File: src/rtl/mem_arbiter_fsm_pkg.sv
// Purpose: shared types and constants for the cache-to-RAM arbiter.
// Latency: n/a (types only).
// Backpressure: n/a (types only).
package mem_arbiter_fsm_pkg;

    typedef logic [31:0] word_t;

    // RAM model handshake state, sampled every cycle by the arbiter.
    typedef enum logic [1:0] {
        FREE   = 2'b00,
        BUSY   = 2'b01,
        ACCESS = 2'b10,
        ERROR  = 2'b11
    } ramstate_t;

    typedef enum logic [2:0] {
        IDLE   = 3'd0,
        D_REQ  = 3'd1,
        I_REQ  = 3'd2,
        D_RESP = 3'd3,
        I_RESP = 3'd4
    } arb_state_t;

    // Latched winning request; held stable for the whole RAM access.
    typedef struct packed {
        word_t addr;
        word_t store;
        logic  wen;
        logic  isdata;
    } arb_req_t;

    localparam word_t ARB_ERR_WORD = 32'hBAD1BAD1;
    localparam int    ARB_TIMEOUT  = 15;

endpackage

File: src/rtl/mem_arbiter_fsm_timeout_ctr.sv
// Purpose: clear/enable cycle counter that flags when it sits at TIMEOUT-1.
// Latency: tc is a decode of the registered count, valid the cycle the count lands.
// Backpressure: none; clear has priority over enable.
module mem_timeout_ctr #(
    parameter int TIMEOUT = 15
) (
    input  logic clk,
    input  logic rst,
    input  logic clr,
    input  logic en,
    output logic tc
);
    localparam int W = (TIMEOUT > 1) ? $clog2(TIMEOUT) : 1;

    logic [W-1:0] cnt_q;
    logic [W-1:0] cnt_d;

    // Next count: clear wins, otherwise step when enabled.
    always_comb begin
        cnt_d = cnt_q;
        if (clr) begin
            cnt_d = '0;
        end else if (en) begin
            cnt_d = cnt_q + 1'b1;
        end
    end

    // Count register with synchronous reset.
    always_ff @(posedge clk) begin
        if (rst) begin
            cnt_q <= '0;
        end else begin
            cnt_q <= cnt_d;
        end
    end

    assign tc = (cnt_q == W'(TIMEOUT - 1));

endmodule

File: src/rtl/mem_arbiter_fsm.sv
// Purpose: arbitrates icache/dcache requests onto one RAM port, data has strict priority.
// Latency: request seen in IDLE -> RAM strobe next cycle -> wait low the cycle after ACCESS (min 2).
// Backpressure: requesters hold until their wait drops; RAM stalls via BUSY, bounded by TIMEOUT.
module mem_arbiter_fsm
    import mem_arbiter_fsm_pkg::*;
#(
    parameter int    TIMEOUT  = ARB_TIMEOUT,
    parameter word_t ERR_WORD = ARB_ERR_WORD
) (
    input  logic        CLK,
    input  logic        RST,
    input  logic        iREN,
    input  logic [31:0] iaddr,
    output logic        iwait,
    output logic [31:0] iload,
    input  logic        dREN,
    input  logic        dWEN,
    input  logic [31:0] daddr,
    input  logic [31:0] dstore,
    output logic        dwait,
    output logic [31:0] dload,
    output logic        ramREN,
    output logic        ramWEN,
    output logic [31:0] ramaddr,
    output logic [31:0] ramstore,
    input  logic [31:0] ramload,
    input  ramstate_t   ramstate,
    output logic        merr
);

    arb_state_t state_q, state_d;
    arb_req_t   req_q, req_d;
    logic       iwait_q, iwait_d;
    logic       dwait_q, dwait_d;
    word_t      iload_q, iload_d;
    word_t      dload_q, dload_d;
    logic       ramren_q, ramren_d;
    logic       ramwen_q, ramwen_d;
    logic       merr_q, merr_d;
    word_t      resp_word;
    logic       cnt_clr;
    logic       cnt_en;
    logic       cnt_tc;

    mem_timeout_ctr #(
        .TIMEOUT (TIMEOUT)
    ) u_timeout_ctr (
        .clk (CLK),
        .rst (RST),
        .clr (cnt_clr),
        .en  (cnt_en),
        .tc  (cnt_tc)
    );

    // Next-state and next-output decode; every output is registered below.
    always_comb begin
        state_d   = state_q;
        req_d     = req_q;
        iwait_d   = 1'b1;
        dwait_d   = 1'b1;
        iload_d   = iload_q;
        dload_d   = dload_q;
        ramren_d  = 1'b0;
        ramwen_d  = 1'b0;
        merr_d    = merr_q;
        resp_word = ERR_WORD;
        cnt_clr   = 1'b1;
        cnt_en    = 1'b0;

        case (state_q)
            IDLE: begin
                // Data first: the MEM-stage access belongs to the older instruction.
                if (dREN || dWEN) begin
                    req_d    = '{addr: daddr, store: dstore, wen: dWEN, isdata: 1'b1};
                    ramren_d = ~dWEN;
                    ramwen_d = dWEN;
                    state_d  = D_REQ;
                end else if (iREN) begin
                    req_d    = '{addr: iaddr, store: '0, wen: 1'b0, isdata: 1'b0};
                    ramren_d = 1'b1;
                    state_d  = I_REQ;
                end
            end

            D_REQ, I_REQ: begin
                cnt_clr  = 1'b0;
                cnt_en   = 1'b1;
                ramren_d = ramren_q;
                ramwen_d = ramwen_q;
                // ACCESS is checked first so a late-but-valid answer beats the timeout.
                if (ramstate == ACCESS || ramstate == ERROR || cnt_tc) begin
                    ramren_d  = 1'b0;
                    ramwen_d  = 1'b0;
                    resp_word = (ramstate == ACCESS) ? ramload : ERR_WORD;
                    if (ramstate != ACCESS) begin
                        merr_d = 1'b1;
                    end
                    if (req_q.isdata) begin
                        // Writes leave the last load word visible.
                        if (!req_q.wen) begin
                            dload_d = resp_word;
                        end
                        dwait_d = 1'b0;
                        state_d = D_RESP;
                    end else begin
                        iload_d = resp_word;
                        iwait_d = 1'b0;
                        state_d = I_RESP;
                    end
                end
            end

            D_RESP, I_RESP: begin
                state_d = IDLE;
            end

            default: begin
                state_d = IDLE;
            end
        endcase
    end

    // Single state/output register bank; reset drops any in-flight request silently.
    always_ff @(posedge CLK) begin
        if (RST) begin
            state_q  <= IDLE;
            req_q    <= '0;
            iwait_q  <= 1'b1;
            dwait_q  <= 1'b1;
            iload_q  <= '0;
            dload_q  <= '0;
            ramren_q <= 1'b0;
            ramwen_q <= 1'b0;
            merr_q   <= 1'b0;
        end else begin
            state_q  <= state_d;
            req_q    <= req_d;
            iwait_q  <= iwait_d;
            dwait_q  <= dwait_d;
            iload_q  <= iload_d;
            dload_q  <= dload_d;
            ramren_q <= ramren_d;
            ramwen_q <= ramwen_d;
            merr_q   <= merr_d;
        end
    end

    assign iwait    = iwait_q;
    assign dwait    = dwait_q;
    assign iload    = iload_q;
    assign dload    = dload_q;
    assign ramREN   = ramren_q;
    assign ramWEN   = ramwen_q;
    assign ramaddr  = req_q.addr;
    assign ramstore = req_q.store;
    assign merr     = merr_q;

endmodule

File: config.mk
export PLATFORM = asap7
export DESIGN_NAME = mem_arbiter_fsm
export DESIGN_NICKNAME = d
export VERILOG_FILES = /design/src/rtl/mem_arbiter_fsm_pkg.sv /design/src/rtl/mem_arbiter_fsm_timeout_ctr.sv /design/src/rtl/mem_arbiter_fsm.sv
export SDC_FILE = /design/constraint.sdc
export NUM_CORES = 1
export LEC_CHECK = 0
export BUFFER_PORTS_ARGS = -buffer_cell BUFx2_ASAP7_75t_R
export CAP_MARGIN = 20
export CORE_MARGIN = 0.5
export CORE_UTILIZATION = 40
export CORNER = TC
export CTS_CLUSTER_DIAMETER = 50
export DETAILED_ROUTE_END_ITERATION = 6
export MAX_ROUTING_LAYER = M5
export PLACE_DENSITY_LB_ADDON = 0.12
export SYNTH_ARGS = -nofsm -noshare
export SYNTH_HDL_FRONTEND = slang
export SYNTH_SLANG_ARGS = --single-unit
File: constraint.sdc
# times in ps, capacitances in fF
create_clock -name CLK -period 810 [get_ports CLK]
set_clock_uncertainty 15 [all_clocks]
set_input_delay 162 -clock CLK [delete_from_list [all_inputs] [get_ports CLK]]
set_output_delay 162 -clock CLK [all_outputs]
set_load 1 [all_outputs]
==> metrics.md, run 1 <==
| Metric | Value |
|---|---|
| Status | `finished, final reports clean` |
| Reg area | `41.4 um2` |
| Synth Cell Area | `101 um2` |
| Slew of the pin with the lowest slew margin | `about 250 ps` |
| Initial Util | `between 40% and 50%` |
| Worst skew pair latency | `roughly 82 ps` |
| Share of the synthesized area in the top cell type | `between 40 and 50%` |
| Number of max-cap violations | `0` |
| Top cells by count, synth | `171 x INVx1, 142 x DFFHQNx1, 113 x BUFx2, 68 x AND2x2, 50 x AOI211x1` |
| Final instance area | `approximately 120 um2` |
| Global placement routability congestion | `approximately 0.58` |
| Place WS | `between 200 and 300 ps` |
| Setup Crit Path Kind | `in -> reg` |
| CTS tree | `done` |
| Clock buffer depth | `2` |
| Area post-placement | `115 um2` |
| Post-DP HPWL | `1.41 mm` |
| Post-synthesis cell count | `roughly 820` |
| Via count | `between 7000 and 8000` |
| Critical path peak fanout | `between 50 and 60` |
| WP data arrival | `between 500 and 600 ps` |
| Synth area leaders | `DFFHQNx1 41%, AOI211x1 8.6%, BUFx2 8.1%, INVx1 7.4%, AND2x2 5.9%` |
| Fin crit period | `around 460 ps` |
| First-pass GRT wire length | `3.37 mm` |
| Uppermost routed layer | `M5` |
| Fmax | `around 2200 MHz` |
| Fin. Hold Viols | `0` |
| PortBufs | `approximately 270` |
| Die area | `286 um2` |
| Slowest library cell on the worst path | `AO31x2` |
| Largest net degree at the start of global routing | `69` |
| RSZ-0062 raised after global routing | `false` |
| Yosys reg bits | `142` |
| Most frequent cell after synthesis | `INVx1` |
| Initial DRC Count | `124` |
| Final Max Tran Viols | `0` |
| Cell area power density | `7300 nW/um2` |
| Die W | `approximately 17 um` |
| Post-synth top flop | `DFFHQNx1` |
| Fin crit share | `roughly 57%` |
| Routed wl M4 | `225 um` |
| Worst path required time | `roughly 850 ps` |
| M3 wire length | `approximately 930 um` |
| Slack of the critical path | `around 350 ps` |
| Die height | `around 17 um` |
| Ys async rst share | `0%` |
| Final #Nets | `between 1000 and 1500` |
| Overall routed net length | `~2.1 mm` |
| Max VDD drop | `2.13 mV` |
| Post-CTS Setup Repair Bufs | `0` |
| Post-CTS sizing | `0` |
| Vias in the first global route | `6942` |
| Core Rows | `between 50 and 60` |
| Via density | `6.47` |
| Total chip power | `between 800 and 900 uW` |
| Worst Hold Class | `reg -> reg` |
| Mapped Nets | `roughly 960` |
| FILL cells | `approximately 1400` |
| Synth area leader | `DFFHQNx1` |
| DRT Pass-1 Iters | `4` |
| Yosys synthesis warning count | `1` |
| Clock Pin Slew Worst Setup and Hold Paths | `about 16 ps` |
| Synth-to-Final Area Change | `19.2%` |
| WL M2 | `~900 um` |
| Total GRT Usage | `11.8%` |
| Slew HR | `between 20 and 25%` |
| CP max stage delay | `95 ps` |
| CTS Root Cell | `BUFx4` |
| Drt wl/cell | `between 1.5 and 2 um` |
| P_leak | `107 nW` |
| # DRC | `0` |
| Critical-path cell list | `BUFx2 > AO31x2 > NAND2x1 > BUFx3 > AOI211x1` |
| Antenna diode count | `0` |
| CTS H-tree depth | `4` |
| WHS | `roughly 43 ps` |
| Share of cells above drive strength 1 | `between 40 and 50%` |
| I/O pin total | `between 200 and 300` |
| CTS Buf Count | `17` |
| CTS Hold Buffers Added | `0` |
| Post-route ant nets | `0` |
| Final setup viols | `0` |
| Clock sink count | `about 140` |
| Startpoint class of the critical path | `primary input` |
| Mean Syn Cell Area | `around 0.12 um2` |
| Accumulated negative setup slack | `0 ps` |
| Total grt overflow | `0` |
| Yosys cell types | `35` |
| Core Area | `approximately 250 um2` |
| Crit. End Element | `flip-flop` |
| Area of the multi-input gates | `42.4 um2` |
| Sequential share of the synthesized area | `40.8%` |
cells by family (layout without fill, tap and decap cells):
group,after synthesis,in the layout,synth area share (%)
XOR/XNOR,3,3,0.489
buffers and inverters,301,475,17.3
AO/OA/AOI/OAI,187,187,23.4
flip-flops,142,142,40.8
AND/OR/NAND/NOR,190,190,18.0
per-stage QoR:
| stage | utilization (%) | cells |
|---|---|---|
| finish | 48.6 | 1113 |
| global route | 48.6 | 1113 |
| CTS | 48.6 | 1113 |
| detailed placement | 46.2 | 1082 |
| global placement | 46.2 | 1082 |
| floorplan | - | 823 |
critical path, delay by kind of cell:
| family | cells | cell delay, ps |
|---|---|---|
| AOI/OAI and AO/OA | 2 | 116 |
| and+or+nand+nor | 1 | 70 |
| buffers and inverters | 2 | 140 |
power by group:
group | switching [mW] | internal (mW) | leakage, nW
Sequential | 0.0344 | 0.309 | 31.7
Combinational | 0.159 | 0.147 | 66.0
Clock | 0.0890 | 0.144 | 9.00
path summary, 6_finish.rpt:
check | to | startpoint | depth (start not counted) | slack (ps)
max | iload[4] | ramstate[1] | 5 | 346
min | dload[2] | dload[2] | 1 | 43
max reg2reg | iload[4] | state_q[1] | 5 | 427
min reg2reg | dload[2] | dload[2] | 1 | 43
sequential cells by signal (all words and copies together), names as in the netlist:
register             count
merr                     1
iwait                    1
state_q                  3
ramstore                32
ramWEN                   1
iload                   32
ramREN                   1
req_q                    2
u_timeout_ctr.cnt_q      4
dload                   32
ramaddr                 32
dwait                    1
placed cells by master, fill, tap and decap left out, drive strengths merged:
cell    synthesis  routed
BUF           130     296
INV           171     179
DFFHQN        142     142
AND2           68      68
AOI211         50      50
AO21           47      47
OA211          46      46
AND4           38      38
NAND2          37      37
AO32           32      32
NOR2           20      20
AND5           15      15
OR3             4       4
AND3            4       4
OAI21           3       3
OR2             2       2
NAND3           2       2
AOI22           2       2
OA21            2       2
XOR2            2       2
AO31            1       1
AO211           1       1
AO22            1       1
OA33            1       1
AOI21           1       1
XNOR2           1       1
final cells by class:
| class | instances | area share (%) |
|---|---|---|
| repair buffers | 273 | 16.6 |
| well taps | 116 | 2.80 |
| multi-input cells | 380 | 35.1 |
| clock inverters | 8 | 0.615 |
| inverters | 171 | 6.20 |
| flip-flops and latches | 142 | 34.3 |
| clock buffers | 23 | 4.39 |
per-layer routing:
layer | vias up | track usage [%]
M3 | 427 | 16.7
M7 | - | -
M4 | 143 | 3.36
M1 | 2987 | -
M6 | 0 | -
M2 | 3647 | 22.0
M5 | 0 | 2.82
No activity file was read; power rests on OpenSTA's default activity.
==> run 2, diff against run 1 <==
- clock period: 810 -> 380 ps (I/O delays scaled with it)
==> metrics.md, run 2 (same netlist as run 1, synthesis figures left out) <==
| Metric | Value |
|---|---|
| Total chip power | `1.84 mW (+110%)` |
| Number of max-cap violations | `0 (unchanged)` |
| Most frequent cells in the layout | `268 x BUFx2, 170 x INVx1, 142 x DFFHQNx1` |
| Worst Hold Class | `in -> reg` |
| CTS Hold Buffers Added | `0 (unchanged)` |
| Final setup viols | `0 (unchanged)` |
| PortBufs | `267 (unchanged)` |
| Die area | `286 um2 (unchanged)` |
| Share of cells above drive strength 1 | `45.2% (+0.38 points)` |
| Final instance area | `121 um2 (+0.16%)` |
| Accumulated negative setup slack | `0 ps (unchanged)` |
| Synth-to-Final Area Change | `19.4%` |
| Cell area power density | `15200 nW/um2 (+110%)` |
| Finished Core Util | `48.7% (+0.076 points)` |
| # DRC | `0 (unchanged)` |
| Post-CTS Setup Repair Bufs | `0 (unchanged)` |
| Antenna diode count | `0 (unchanged)` |
| Clock buffer depth | `2 (unchanged)` |
| Worst path required time | `435 ps (-417 ps)` |
| Status | `finished, final reports clean` |
| Initial Util | `40.8% (unchanged)` |
| Post-route ant nets | `0 (unchanged)` |
| CTS H-tree depth | `4 (unchanged)` |
| Crit. End Element | `flip-flop` |
| Worst skew pair latency | `83 ps (about the same)` |
| Clock sink count | `142 (unchanged)` |
| Vias in the first global route | `6955 (+0.19%)` |
| Area post-placement | `116 um2 (+0.66%)` |
| Fin. Hold Viols | `0 (unchanged)` |
| Total grt overflow | `0 (unchanged)` |
| CTS tree | `done` |
| Drt wl/cell | `1.97 um (+2.0%)` |
| P_leak | `107 nW (+0.12%)` |
| I/O pin total | `268 (unchanged)` |
| FILL cells | `1330 (-3.8%)` |
| Core Area | `249 um2 (unchanged)` |
| RSZ-0062 raised after global routing | `false` |
| Global placement routability congestion | `0.579 (-0.92%)` |
| Clock Pin Slew Worst Setup and Hold Paths | `15 ps (about the same)` |
| CTS Buf Count | `17 (unchanged)` |
| Slew HR | `43.8% (+22 points)` |
| Slew of the pin with the lowest slew margin | `180 ps (-69.6 ps)` |
| Die W | `16.9 um (unchanged)` |
| First-pass GRT wire length | `3.35 mm (-0.59%)` |
| Fin crit share | `88.0%` |
| Final Max Tran Viols | `0 (unchanged)` |
| Post-DP HPWL | `1.45 mm (+3.2%)` |
| Final #Nets | `1126 (+0.54%)` |
| Critical path peak fanout | `96 (+85%)` |
| Via density | `6.57 (+1.5%)` |
| Overall routed net length | `2.20 mm (+2.6%)` |
| Reg area | `41.4 um2 (unchanged)` |
| Initial DRC Count | `182 (+47%)` |
| Setup Crit Path Kind | `reg -> reg` |
| Area of the multi-input gates | `42.4 um2 (unchanged)` |
| Core Rows | `58 (unchanged)` |
| CTS Root Cell | `BUFx4` |
| DRT Pass-1 Iters | `4 (unchanged)` |
| Die height | `16.9 um (unchanged)` |
| Most common cell after layout, fill and taps aside | `BUFx2` |
| Via count | `7355 (+2.1%)` |
| Startpoint class of the critical path | `flip-flop` |
| Post-CTS sizing | `0 (unchanged)` |
| Fin crit period | `approximately 330 ps` |
| WP data arrival | `389 ps (-117 ps)` |
| Largest net degree at the start of global routing | `97 (+41%)` |
| Fin cells | `1120 (+0.63%)` |
| Fmax | `around 3000 MHz` |
| Placed cells | `1088 (+0.55%)` |
| Max VDD drop | `5.85 mV (+170%)` |
| Total GRT Usage | `11.8% (+0.026 points)` |
-- run 2: worst max-delay path, cell delays in order (launching register included) --
cell      delay, ps
DFFHQNx1         82
AND3x4           62
OAI21x1          26
BUFx10           43
NAND2x1          26
OA211x2          30
-- run 2: per-stage QoR --
step	worst slack [ps]	hold WS, ps
floorplan	115	41.4
global placement	59.0	43.1
detailed placement	54.5	42.9
CTS	55.9	11.1
global route	25.5	10.3
finish	45.6	13.3
-- run 2: power by group --
part           switching, mW  internal, mW
Combinational          0.339         0.317
Sequential            0.0744         0.658
Clock                  0.190         0.264
Total                  0.604          1.24
-- run 2: final cells by class --
cell class / count / share of cell area, %
inverters: 171 / 6.19
clock inverters: 9 / 0.711
flip-flops and latches: 142 / 34.2
repair buffers: 279 / 17.2
well taps: 116 / 2.79
clock buffers: 23 / 3.82
multi-input cells: 380 / 35.1
-- run 2: layer usage --
layer / GRT usage, % / routed length (um)
M2: 22.9 / 945
M3: 15.6 / 922
M4: 3.06 / 218
M5: 3.77 / 117
M6: - / 0
M7: - / 0
-- run 2: path summary, 6_finish.rpt --
path | start | end | slack (ps) | cells past startpoint
max | state_q[2] | ramaddr[12] | 46 | 5
min | dWEN | ramREN | 13 | 3
max reg2reg | state_q[2] | ramaddr[12] | 46 | 5
min reg2reg | iload[27] | iload[27] | 43 | 1
==> run 3, diff against run 2 <==
- SETUP_SLACK_MARGIN: default -> 50.0
- SYNTH_HIERARCHICAL: default -> 1
- SYNTH_MINIMUM_KEEP_SIZE: default -> 0
==> metrics.md, run 3 <==
| Metric | Value |
|---|---|
| Critical path peak fanout | `32 (-67%)` |
| Global placement routability congestion | `0.591 (+2.1%)` |
| Fin cells | `1136 (+1.4%)` |
| Slack of the critical path | `55.8 ps (+10.2 ps)` |
| I/O pin total | `268 (unchanged)` |
| Max VDD drop | `6.96 mV (+19%)` |
| Setup Crit Path Kind | `reg -> reg` |
| Clock Pin Slew Worst Setup and Hold Paths | `16 ps (+2 ps)` |
| Startpoint class of the critical path | `flip-flop` |
| Post-synth top flop | `DFFHQNx1` |
| RR Startpoint | `u_timeout_ctr/cnt_q[1]` |
| Fin crit share | `85.3% (-2.7 points)` |
| DRT Pass-1 Iters | `4 (unchanged)` |
| Share of the synthesized area in the top cell type | `42.4% (+1.5 points)` |
| Initial Util | `40.8% (+0.051 points)` |
| Xor/xnor share of the synthesized area | `0.343% (-0.15 points)` |
| Hold EP | `ramWEN` |
| Simple-gate share of the synthesized area | `22.1% (+4.1 points)` |
| Fin. Hold Viols | `0 (unchanged)` |
| Post-DP HPWL | `1.40 mm (-3.8%)` |
| Synth-to-Final Area Change | `22.1%` |
| Antenna diode count | `0 (unchanged)` |
| Yosys synthesis warning count | `33 (+32)` |
| PortBufs | `267 (unchanged)` |
| Reg2reg setup slack | `56 ps (+10 ps)` |
| Worst skew pair latency | `84 ps (about the same)` |
| Fraction of the mapped netlist area in compound gates | `19.2% (-4.2 points)` |
| Place WS | `55.3 ps (+0.895 ps)` |
| Number of max-cap violations | `0 (unchanged)` |
| Synth area leaders | `DFFHQNx1 42%, OA211x2 8.1%, BUFx2 7.9%, AND2x2 7.6%, INVx1 6.6%` |
| Post-synthesis cell count | `831 (+0.97%)` |
| Routed wl M4 | `190 um (-13%)` |
| Most frequent cells in the layout | `269 x BUFx2, 146 x INVx1, 142 x DFFHQNx1` |
| Worst path required time | `435 ps (about the same)` |
| CTS tree | `done` |
| Synth Cell Area | `97.7 um2 (-3.6%)` |
| FILL cells | `1370 (+3.0%)` |
| Worst hold stages | `3 (unchanged)` |
| Cell area power density | `16100 nW/um2 (+5.5%)` |
| Die area | `277 um2 (-3.4%)` |
| Sw frac | `32.3% (-0.49 points)` |
| Slew HR | `51.4% (+7.6 points)` |
| Via count | `7196 (-2.2%)` |
| Fmax | `3080 MHz (+3.2%)` |
| WP data arrival | `379 ps (-10 ps)` |
| Final #Nets | `1144 (+1.6%)` |
| Adder-Cell Fraction of Synth Area | `0% (unchanged)` |
| Fin crit period | `324 ps (-10.2 ps)` |
| Core Area | `239 um2 (-3.7%)` |
| Total GRT Usage | `11.6% (-0.20 points)` |
| Depth of the most critical reg-to-reg path | `7 (+2)` |
| RR Endpoint | `dload[8]` |
| Synth area leader | `DFFHQNx1` |
| Slew of the pin with the lowest slew margin | `155 ps (-24.3 ps)` |
| CTS H-tree depth | `4 (unchanged)` |
| Yosys reg bits | `142 (unchanged)` |
| First-pass GRT wire length | `3.27 mm (-2.2%)` |
| Most frequent cell after synthesis | `INVx1` |
| Sequential share of the synthesized area | `42.4% (+1.5 points)` |
| Largest net degree at the start of global routing | `74 (-24%)` |
| Top cells by count, synth | `147 x INVx1, 142 x DFFHQNx1, 106 x BUFx2, 85 x AND2x2` |
| # DRC | `0 (unchanged)` |
| Logic gate share of total power | `36.9% (+1.3 points)` |
| Die W | `16.6 um (-1.7%)` |
| Most common cell after layout, fill and taps aside | `BUFx2` |
| Die height | `16.6 um (-1.7%)` |
| Placed cells | `1102 (+1.3%)` |
| Vias in the first global route | `6916 (-0.56%)` |
| Internal | `1.30 mW (+4.7%)` |
| Overall routed net length | `2.06 mm (-6.6%)` |
| Ys async rst share | `0% (unchanged)` |
| WL M2 | `894 um (-5.4%)` |
| Total grt overflow | `0 (unchanged)` |
| Accumulated negative setup slack | `0 ps (unchanged)` |
| Final setup viols | `0 (unchanged)` |
| Mapped Nets | `966 (+0.84%)` |
| CTS Buf Count | `17 (unchanged)` |
| Post-route ant nets | `0 (unchanged)` |
| Post-CTS Setup Repair Bufs | `0 (unchanged)` |
| CTS Root Cell | `BUFx4` |
| P_leak | `113 nW (+5.8%)` |
| Clock power frac | `24.5% (about the same)` |
| Status | `finished, final reports clean` |
| Yosys cell types | `31 (-11%)` |
| Worst Hold Class | `in -> reg` |
| RSZ-0062 raised after global routing | `true` |
| Initial DRC Count | `132 (-27%)` |
| HP Start | `dWEN` |
| Clock buffer depth | `2 (unchanged)` |
| Mean Syn Cell Area | `0.118 um2 (-4.5%)` |
| Via density | `6.33 (-3.5%)` |
| Clock sink count | `142 (unchanged)` |
| Final Max Tran Viols | `0 (unchanged)` |
| Drt wl/cell | `1.81 um (-7.9%)` |
| Crit. End Element | `flip-flop` |
| Main combinational cell family by area after synthesis | `simple AND/OR/NAND/NOR gates` |
| Share of cells above drive strength 1 | `50.7% (+5.5 points)` |
| M3 wire length | `865 um (-6.2%)` |
| Sequential share of power | `38.6% (-1.2 points)` |
| Switch Pwr | `618 uW (+2.4%)` |
| Core Rows | `57 (-1.7%)` |
==> run 3: changes by cell type in the layout (fill, tap and decap cells not counted), sizes merged, moves of 3 or more <==
| cell | delta |
|---|---|
| AND2 | +17 |
| AND3 | +31 |
| AND4 | -35 |
| AND5 | -13 |
| AO21 | +3 |
| AOI211 | -49 |
| INV | -24 |
| NAND2 | +31 |
| NOR2 | -15 |
| OA21 | +18 |
| OA211 | +22 |
| OR2 | +18 |
| OR3 | +15 |
| OR4 | +4 |
==> run 3: critical path, cell delays in order (launching register included) <==
cell      delay (ps)
DFFHQNx1          63
NOR2x1            19
AND3x1            32
NOR2x1            19
OR5x1             60
BUFx12            38
NAND2x2           22
AND3x1            26
==> run 3: final cells by class <==
class                      instances  area [um2]  share of cell area, %
timing repair buffer             280        20.9                   17.5
clock buffer                      22        4.64                   3.89
sequential                       142        41.4                   34.7
clock inverter                    10        1.50                   1.26
tap                              114        3.32                   2.79
inverter                         148        6.52                   5.46
multi-input combinational        420        41.0                   34.4
==> run 3: kinds of logic after synthesis <==
logic type	Yosys count
AOI/OAI and AO/OA	175
xor gates and xnor gates	2
buffers and inverters	269
DFF	142
and+or+nand+nor	243
==> run 3: per-layer routing <==
layer  part of all wire, %  up-vias  global-route usage, %
M7                       0        -                      -
M6                       0        0                      -
M5                     5.3        0                   3.74
M4                     9.2      158                   3.60
M3                      42      432                   15.4
M2                      43     3630                   21.7
M1                       -     2976                      -
==> run 3: timing repair <==
action                                  4_1_cts  5_1_grt
endpoints found under the hold margin         1        0
hold buffers                                  1        0
endpoints found under the setup margin        0       42
gates resized for setup                       0       10
==> run 3: worst max path at each step <==
stage | start | to | slack (ps) | cells after the start
4_1_cts | u_timeout_ctr/cnt_q[1] | dload[18] | 55 | 7
6_report | u_timeout_ctr/cnt_q[1] | dload[8] | 56 | 7
3_3_place_gp | u_timeout_ctr/cnt_q[1] | dload[17] | 57 | 7
5_1_grt | u_timeout_ctr/cnt_q[2] | dload[8] | 50 | 7
3_5_place_dp | u_timeout_ctr/cnt_q[1] | dload[18] | 55 | 7
2_1_floorplan | u_timeout_ctr/cnt_q[1] | dload[31] | 76 | 8
==> run 3: through the flow <==
stage / area (um2) / util [%] / hold WS (ps) / power [mW]
2_1_floorplan: 97.7 / - / 48.6 / 1.35
3_3_place_gp: 113 / 47.0 / 50.9 / 1.46
3_5_place_dp: 113 / 47.0 / 50.1 / 1.46
4_1_cts: 119 / 49.6 / 9.64 / 1.92
5_1_grt: 119 / 49.9 / 8.72 / 1.99
6_report: 119 / 49.9 / 12.4 / 1.92
==> run 3: power groups by stage <==
stage               combinational, mW  clock [mW]  sequential, mW
detailed placement              0.703           0           0.754
floorplan                       0.607           0           0.747
finish                          0.707       0.470           0.739
global route                    0.749       0.491           0.745
CTS                             0.707       0.477           0.739
global placement                0.705           0           0.755
